[src/rtl/swap_cmd_issuer.sv]
// swap_cmd_issuer: initiator side of the swap interface.
// Queues address-pair requests in a small FIFO and drives a swap_reg_file
// one request at a time, holding the addresses stable for the whole swap
// window and pulsing done when each request retires.
module swap_cmd_issuer #(
   parameter int ADDR_WIDTH  = 7,
   parameter int FIFO_DEPTH  = 4,
   parameter int SWAP_CYCLES = 3
) (
   input  logic                          clk,
   input  logic                          reset,
   input  logic                          req_valid,
   output logic                          req_ready,
   input  logic [ADDR_WIDTH-1:0]         req_addr_a,
   input  logic [ADDR_WIDTH-1:0]         req_addr_b,
   output logic [ADDR_WIDTH-1:0]         address_A,
   output logic [ADDR_WIDTH-1:0]         address_B,
   output logic                          swap,
   output logic                          busy,
   output logic                          done,
   output logic                          skipped,
   output logic [$clog2(FIFO_DEPTH):0]   q_count,
   output logic [15:0]                   swap_count
);
   localparam int PW = $clog2(FIFO_DEPTH);
   localparam int CW = $clog2(SWAP_CYCLES + 1);

   localparam logic [2:0] S_IDLE  = 3'd0;
   localparam logic [2:0] S_LOAD  = 3'd1;
   localparam logic [2:0] S_ISSUE = 3'd2;
   localparam logic [2:0] S_WAIT  = 3'd3;
   localparam logic [2:0] S_DONE  = 3'd4;

   logic [ADDR_WIDTH-1:0] fifo_a_mem [FIFO_DEPTH];
   logic [ADDR_WIDTH-1:0] fifo_b_mem [FIFO_DEPTH];

   logic [PW-1:0]         wr_ptr_q, wr_ptr_d, rd_ptr_q, rd_ptr_d;
   logic [PW:0]           cnt_q, cnt_d;
   logic [2:0]            state_q, state_d;
   logic [ADDR_WIDTH-1:0] addr_a_q, addr_a_d, addr_b_q, addr_b_d;
   logic [CW-1:0]         wcnt_q, wcnt_d;
   logic [15:0]           swap_cnt_q, swap_cnt_d;
   logic                  swap_q, swap_d, busy_q, busy_d;
   logic                  done_q, done_d, skipped_q, skipped_d;
   logic                  push, pop;

   assign req_ready  = (cnt_q != (PW+1)'(FIFO_DEPTH));
   assign push       = req_valid && req_ready;
   assign pop        = (state_q == S_IDLE) && (cnt_q != '0);
   assign address_A  = addr_a_q;
   assign address_B  = addr_b_q;
   assign swap       = swap_q;
   assign busy       = busy_q;
   assign done       = done_q;
   assign skipped    = skipped_q;
   assign q_count    = cnt_q;
   assign swap_count = swap_cnt_q;

   // FIFO occupancy and pointers; simultaneous push/pop leaves the count unchanged
   always_comb begin
      wr_ptr_d = wr_ptr_q;
      rd_ptr_d = rd_ptr_q;
      cnt_d    = cnt_q;
      if (push) wr_ptr_d = wr_ptr_q + 1'b1;
      if (pop)  rd_ptr_d = rd_ptr_q + 1'b1;
      if (push && !pop)      cnt_d = cnt_q + 1'b1;
      else if (pop && !push) cnt_d = cnt_q - 1'b1;
   end

   // Request storage; contents need no reset since the count gates every read
   always_ff @(posedge clk) begin
      if (push) begin
         fifo_a_mem[wr_ptr_q] <= req_addr_a;
         fifo_b_mem[wr_ptr_q] <= req_addr_b;
      end
   end

   // Swap sequencer: pop, check for a trivial swap, pulse, wait out the target, retire
   always_comb begin
      state_d    = state_q;
      addr_a_d   = addr_a_q;
      addr_b_d   = addr_b_q;
      wcnt_d     = wcnt_q;
      swap_cnt_d = swap_cnt_q;
      case (state_q)
         S_IDLE: if (pop) begin
            addr_a_d = fifo_a_mem[rd_ptr_q];
            addr_b_d = fifo_b_mem[rd_ptr_q];
            state_d  = S_LOAD;
         end
         S_LOAD: begin
            if (addr_a_q == addr_b_q) begin
               state_d = S_DONE;
            end else begin
               // count at the same edge the pulse rises so they are seen together
               swap_cnt_d = swap_cnt_q + 16'd1;
               wcnt_d     = '0;
               state_d    = S_ISSUE;
            end
         end
         S_ISSUE: state_d = S_WAIT;
         S_WAIT: begin
            wcnt_d = wcnt_q + 1'b1;
            if (wcnt_q == CW'(SWAP_CYCLES - 1)) state_d = S_DONE;
         end
         S_DONE:  state_d = S_IDLE;
         default: state_d = S_IDLE;
      endcase
   end

   // Outputs decoded from the next state so they come straight off flops
   always_comb begin
      swap_d    = (state_d == S_ISSUE);
      busy_d    = (state_d != S_IDLE);
      done_d    = (state_d == S_DONE);
      skipped_d = (state_q == S_LOAD) && (state_d == S_DONE);
   end

   // State and control registers; reset abandons any swap in flight
   always_ff @(posedge clk or posedge reset) begin
      if (reset) begin
         wr_ptr_q   <= '0;
         rd_ptr_q   <= '0;
         cnt_q      <= '0;
         state_q    <= S_IDLE;
         addr_a_q   <= '0;
         addr_b_q   <= '0;
         wcnt_q     <= '0;
         swap_cnt_q <= '0;
         swap_q     <= 1'b0;
         busy_q     <= 1'b0;
         done_q     <= 1'b0;
         skipped_q  <= 1'b0;
      end else begin
         wr_ptr_q   <= wr_ptr_d;
         rd_ptr_q   <= rd_ptr_d;
         cnt_q      <= cnt_d;
         state_q    <= state_d;
         addr_a_q   <= addr_a_d;
         addr_b_q   <= addr_b_d;
         wcnt_q     <= wcnt_d;
         swap_cnt_q <= swap_cnt_d;
         swap_q     <= swap_d;
         busy_q     <= busy_d;
         done_q     <= done_d;
         skipped_q  <= skipped_d;
      end
   end
endmodule

[config.mk]
export PLATFORM = ihp-sg13g2
export DESIGN_NAME = swap_cmd_issuer
export DESIGN_NICKNAME = d
export VERILOG_FILES = /design/src/rtl/swap_cmd_issuer.sv
export SDC_FILE = /design/constraint.sdc
export NUM_CORES = 1
export LEC_CHECK = 0
export ABC_AREA = 0
export BUFFER_PORTS_ARGS = -buffer_cell sg13g2_buf_4
export CAP_MARGIN = 20
export CORE_MARGIN = 20
export CORE_UTILIZATION = 62
export CTS_CLUSTER_SIZE = 8
export DETAILED_ROUTE_END_ITERATION = 10
export PLACE_DENSITY = 0.87
export SLEW_MARGIN = 40
export SYNTH_ARGS = -nofsm -noshare
export SYNTH_HDL_FRONTEND = slang
export SYNTH_SLANG_ARGS = --single-unit
[constraint.sdc]
create_clock -name clk -period 3.2 [get_ports clk]
set_clock_uncertainty 0.15 [all_clocks]
set_input_delay 0.16 -clock clk [delete_from_list [all_inputs] [get_ports clk]]
set_output_delay 0.16 -clock clk [all_outputs]
set_load 0.05 [all_outputs]
==> results.toml, run 1 <==
[critical_path]
slowest_stage = "nand3_1"
reg2reg_depth = 5
crit_path_start_kind = "register"
crit_path_end = "fifo_b_mem[3][0]$_DFFE_PP_"
setup.worst_path.start = "q_count[0]$_DFFE_PP0P_"
r2r_slack_ns = 1.48
worstReg2RegStart = "q_count[0]$_DFFE_PP0P_"
endpoint_kind = "register"
timing.rr.end = "fifo_b_mem[3][0]$_DFFE_PP_"
cp.arrival_ns = 1.79
crit_chain = "nor2_1 > a21oi_2 > nand3_1 > buf_1 > mux2_1"
cpPeakStageDelay_ns = 0.44
crit_required_ns = 3.27
path_class = "reg2reg"
crit_fanout = 8

[power]
power.internal_mw = 3.71
power.density_nw_per_um2 = 498
p_leak_nw = 243
pwr-share-comb_pct = 30.3
power_switching_mw = 1.26
power_frac_seq_pct = 55.9
clockPowerShare_pct = 13.8
ir_drop_mv = 3.20
finalPower_mw = 4.97
netSwitchingFraction_pct = 25.3

[synthesis]
ys_seq_area_share_pct = 60.9
ys_top_cells_by_count = "dfrbpq_1, mux2_1, xnor2_1"
synth_ff_type = "dfrbpq_1"
synth_cells = 307
synth_cell_types = 32
syn_area_per_cell_um2 = 26.5
synthTopCellsByArea = "dfrbpq_1, mux2_1, mux4_1"
synth_top_area_share_pct = 60.9
yosysMostFrequentCell = "dfrbpq_1"
ys_ff_latch = 101
synth_area_leader_cell = "dfrbpq_1"
yosys_warnings = 1
syn-cell-area_um2 = 8120

[finish]
n_antenna_cell = 0
area_growth_syn_to_layout_pct = 23.0
final_cell_area_um2 = 9990
nets = 472
layout-drive-gt1-share_pct = 17.2

[die]
dieWidth_um = 154
tap_cells = 0
initial_core_util_pct = 64.9
pin_count = 55
row_count = 29
core-area_um2 = 12500
die_h_um = 154
dieArea_um2 = 23900

[hold_path]
hold_start = "swap_count[12]$_DFFE_PP0P_"
hp-class = "reg2reg"

[timing]
rsz0062_at_grt = "no"
whs_ns = 0.149
fanout_violations = 1
period_needed_ns = 1.72
relSlewSlack_pct = 81.5
fin_tns_setup_ns = 0
max_freq_mhz = 580
setup_viol = 0
worstMarginPinSlew_ns = 0.463
finalMaxSlewViolations = 0
hold_viol = 0
timing.final.crit_share_pct = 53.9

[global_route]
overflow = 0
grt_pass1_vias = 2882
antenna_found_initial = 0
grt_pass1_wl_um = 20300
grt_usage_pct = 7.68
grt_max_degree = 17

[clock_tree]
postCtsSetupRepairBufs = 0
root_buffer = "buf_4"
clk_pin_slew_ns = 0.04
cts-buffers-inserted = 17
cts_resized = 0
ctsHoldBuffers = 16
cts_tree = "done"
cts.htree.levels = 4
cts.sinks = 101
clk_path_buf_depth = 2
clk_latency_ns = 0.34

[place]
placed_area_um2 = 9280
place.gp.congestion = 0.506
dp_hpwl_um = 9770
place.port_buffers = 54

[outcome]
violations = "max-fanout violations"
status = "complete, but fails checks"

[route]
vias_per_cell = 5.78
antenna_left = 0
drc_errors = 0
wl_um = 12800
drtPass1Iterations = 4
drt_iter0_markers = 127
wl_per_cell_um = 27.5
vias = 2684

[flow_run]
max_cap_viol_count = 0
## sequential cells by signal, indices dropped and copies added, names as in the netlist
name / flops
address_A: 7
wcnt_q: 2
address_B: 7
swap_count: 16
skipped: 1
busy: 1
wr_ptr_q: 2
swap: 1
rd_ptr_q: 2
fifo_b_mem: 28
done: 1
state_q: 2
fifo_a_mem: 28
q_count: 3
## logic make-up (layout without fill, tap and decap cells)
| group | after synthesis | count (layout) | synth area share, % |
|---|---|---|---|
| xor+xnor | 30 | 30 | 5.36 |
| mux | 85 | 85 | 22.4 |
| simple gates | 64 | 64 | 7.89 |
| flops | 101 | 101 | 60.9 |
| other cells | 1 | 56 | 0.0894 |
| compound gates | 8 | 8 | 1.05 |
| buf+inv | 18 | 120 | 2.26 |
## final cells by class
| class | instances | area, µm² |
|---|---|---|
| Inverter | 3 | 16.3 |
| Tie cell | 56 | 406 |
| Timing Repair Buffer | 89 | 1180 |
| Multi-Input combinational cell | 187 | 2980 |
| Fill cell | 431 | 2530 |
| Clock buffer | 17 | 392 |
| Clock inverter | 11 | 59.9 |
| Sequential cell | 101 | 4950 |
## critical path, delay by kind of cell, from the launching register on
kind	cells	cell delay [ns]
compound gates	1	0.18
buf+inv	1	0.29
flops	1	0.26
mux	1	0.19
simple gates	2	0.54
## per-stage QoR
step	worst slack, ns	utilization [%]	std cells
finish	1.48	79.8	464
global placement	1.56	74.1	420
global route	1.32	79.8	464
detailed placement	1.49	74.1	420
floorplan	1.77	-	362
CTS	1.47	79.8	464
## how the worst min path moves through the flow
stage | slack (ns) | cells after the start | to
CTS | 0.15 | 1 | swap_count[14]$_DFFE_PP0P_
global route | 0.17 | 1 | swap_count[15]$_DFFE_PP0P_
finish | 0.15 | 1 | swap_count[12]$_DFFE_PP0P_
global placement | 0.13 | 1 | swap_count[15]$_DFFE_PP0P_
floorplan | 0.14 | 1 | fifo_a_mem[0][0]$_DFFE_PP_
detailed placement | 0.14 | 1 | swap_count[14]$_DFFE_PP0P_
## power by group through the flow
stage	Sequential [mW]	Combinational (mW)	Clock [mW]
floorplan	2.91	0.956	0
global placement	2.78	1.46	0
detailed placement	2.80	1.50	0
CTS	2.78	1.52	0.699
global route	2.83	1.61	0.750
finish	2.78	1.51	0.685
## per-layer routing
metal   global-route usage, %  wire length (µm)  vias to the layer above
Metal1                      -                 -                     1444
Metal2                   21.2              7580                     1193
Metal3                   10.8              5010                       45
Metal4                      0               183                        2
Metal5                      0                 3                        -
## cell usage in the layout (no fill, tap or decap), types with 5 or more instances in the layout
cell type	instances
and2_1	5
buf_1	19
buf_4	55
buf_8	16
dfrbpq_1	101
dlygate4sd3_1	16
inv_1	14
mux2_1	71
mux4_1	14
nand2_1	8
nand2b_1	5
nand3_1	8
nand4_1	10
nor2b_1	6
tiehi	56
xnor2_1	19
xor2_1	11
Note: power is estimated with default switching activity, not from simulation.
==> run 2: changes to the inputs <==
Settings changed: CORE_UTILIZATION 62 to 52, PLACE_DENSITY 0.87 to 0.78.
Clock period 3.2 ns to 1.4 ns, I/O delays scaled along.
==> results.toml, run 2 (synthesis results as in run 1) <==
[finish]
multi_input_area_um2 = 2980
nets = 488
register_area_um2 = 4960
final_cell_area_um2 = 10200
layout-drive-gt1-share_pct = 20.5
area_growth_syn_to_layout_pct = 25.7
n_antenna_cell = 0
post-route-util_pct = 67.6
fillers = 646
layout.cells.most_common = "dfrbpq_1"
fin_cells = 484
final_cell_mix = "dfrbpq_1, mux2_1, tiehi, buf_4, buf_1"

[hold_path]
hp-class = "reg2reg"

[timing]
whs_ns = 0.135
max_freq_mhz = 773
rsz0062_at_grt = "no"
fanout_violations = 1
period_needed_ns = 1.29
worst_slack_ns = 0.106
timing.final.crit_share_pct = 92.4
setup_viol = 0
finalMaxSlewViolations = 0
relSlewSlack_pct = 89.7
hold_viol = 0
worstMarginPinSlew_ns = 0.259
fin_tns_setup_ns = 0

[clock_tree]
cts_tree = "done"
clk_pin_slew_ns = 0.04
cts-buffers-inserted = 17
cts.htree.levels = 4
cts.sinks = 101
clk_path_buf_depth = 2
root_buffer = "buf_4"
clk_latency_ns = 0.34

[power]
p_leak_nw = 389
ir_drop_mv = 24.4
power_switching_mw = 2.92
finalPower_mw = 11.6
power.internal_mw = 8.64
clockPowerShare_pct = 14.1
power_frac_seq_pct = 53.9
power.density_nw_per_um2 = 1130
pwr-share-comb_pct = 32.0
netSwitchingFraction_pct = 25.3

[die]
core-area_um2 = 15100
dieArea_um2 = 27200
tap_cells = 0
die_h_um = 165
pin_count = 55
initial_core_util_pct = 53.8
dieWidth_um = 165
row_count = 32

[route]
drc_errors = 0
drtPass1Iterations = 4
wl_metal3_um = 5360
vias_per_cell = 5.68
vias = 2751
antenna_left = 0
wl_per_cell_um = 26.5
route.metal4.wl_um = 62
drt_iter0_markers = 142
drt-metal2-wl_um = 7420
wl_um = 12800

[critical_path]
crit_chain = "xor2_1 > nor4_2 > buf_2 > nand2_2 > buf_1 > nand4_1 > xnor2_1"
crit_required_ns = 1.47
slowest_stage = "dfrbpq_1"
cp.arrival_ns = 1.36
crit_fanout = 7
endpoint_kind = "register"
path_class = "reg2reg"
crit_path_start_kind = "register"
cpPeakStageDelay_ns = 0.22

[global_route]
antenna_found_initial = 0
grt_usage_pct = 6.77
grt_max_degree = 17
overflow = 0
grt_pass1_vias = 3005
grt_pass1_wl_um = 20400

[place]
place_ws_ns = 0.0434
dp.cells = 434
dp_hpwl_um = 9840
place.port_buffers = 54
place.gp.congestion = 0.485
placed_area_um2 = 9450

[outcome]
violations = "max-fanout violations"
status = "complete, but fails checks"

[flow_run]
max_cap_viol_count = 0
-- run 2: cell types whose count changed in the layout (fill, tap and decap cells not counted), sizes merged --
cell  change
buf      +20
-- run 2: repair_timing --
action | in CTS | in global routing
setup buffers | 0 | 2
resized for setup | 0 | 1
endpoints found under the hold margin | 64 | 0
hold buffers | 16 | 0
endpoints found under the setup margin | 0 | 13
-- run 2: critical path: cells and delay by family (launching register included) --
family                    cells  cell delay [ns]
xor gates and xnor gates      2             0.29
buffers and inverters         2             0.24
DFF                           1             0.22
and+or+nand+nor               3             0.28
-- run 2: power by group through the flow --
stage,sequential [mW],combinational (mW),clock [mW]
6_report,6.23,3.70,1.64
3_3_place_gp,6.24,3.61,0
2_1_floorplan,6.68,2.18,0
3_5_place_dp,6.29,3.67,0
5_1_grt,6.34,3.95,1.77
4_1_cts,6.25,3.73,1.67
-- run 2: metal layers --
metal	global-route usage, %	share of wire, %
Metal2	18.0	58
Metal3	9.99	42
Metal4	0	0.48
Metal5	0	0
-- run 2: final cells by class --
type | instances | area share (%)
tie | 56 | 3.98
inverter | 3 | 0.160
multi-input combinational | 187 | 29.2
clock buffer | 21 | 4.12
clock inverter | 11 | 0.586
timing repair buffer | 105 | 13.4
sequential | 101 | 48.5
-- run 2: worst paths after layout --
check | depth (start not counted) | slack (ns) | end | startpoint
worst min-delay path | 1 | 0.13 | swap_count[15]$_DFFE_PP0P_ | swap_count[15]$_DFFE_PP0P_
min in group asynchronous | 3 | 0.35 | state_q[0]$_DFF_PP0_ | reset
max in group asynchronous | 5 | 0.34 | swap_count[15]$_DFFE_PP0P_ | reset
worst max register to register | 7 | 0.11 | swap_count[15]$_DFFE_PP0P_ | address_B[4]$_DFFE_PP0P_
worst max-delay path | 7 | 0.11 | swap_count[15]$_DFFE_PP0P_ | address_B[4]$_DFFE_PP0P_
worst min register to register | 1 | 0.13 | swap_count[15]$_DFFE_PP0P_ | swap_count[15]$_DFFE_PP0P_
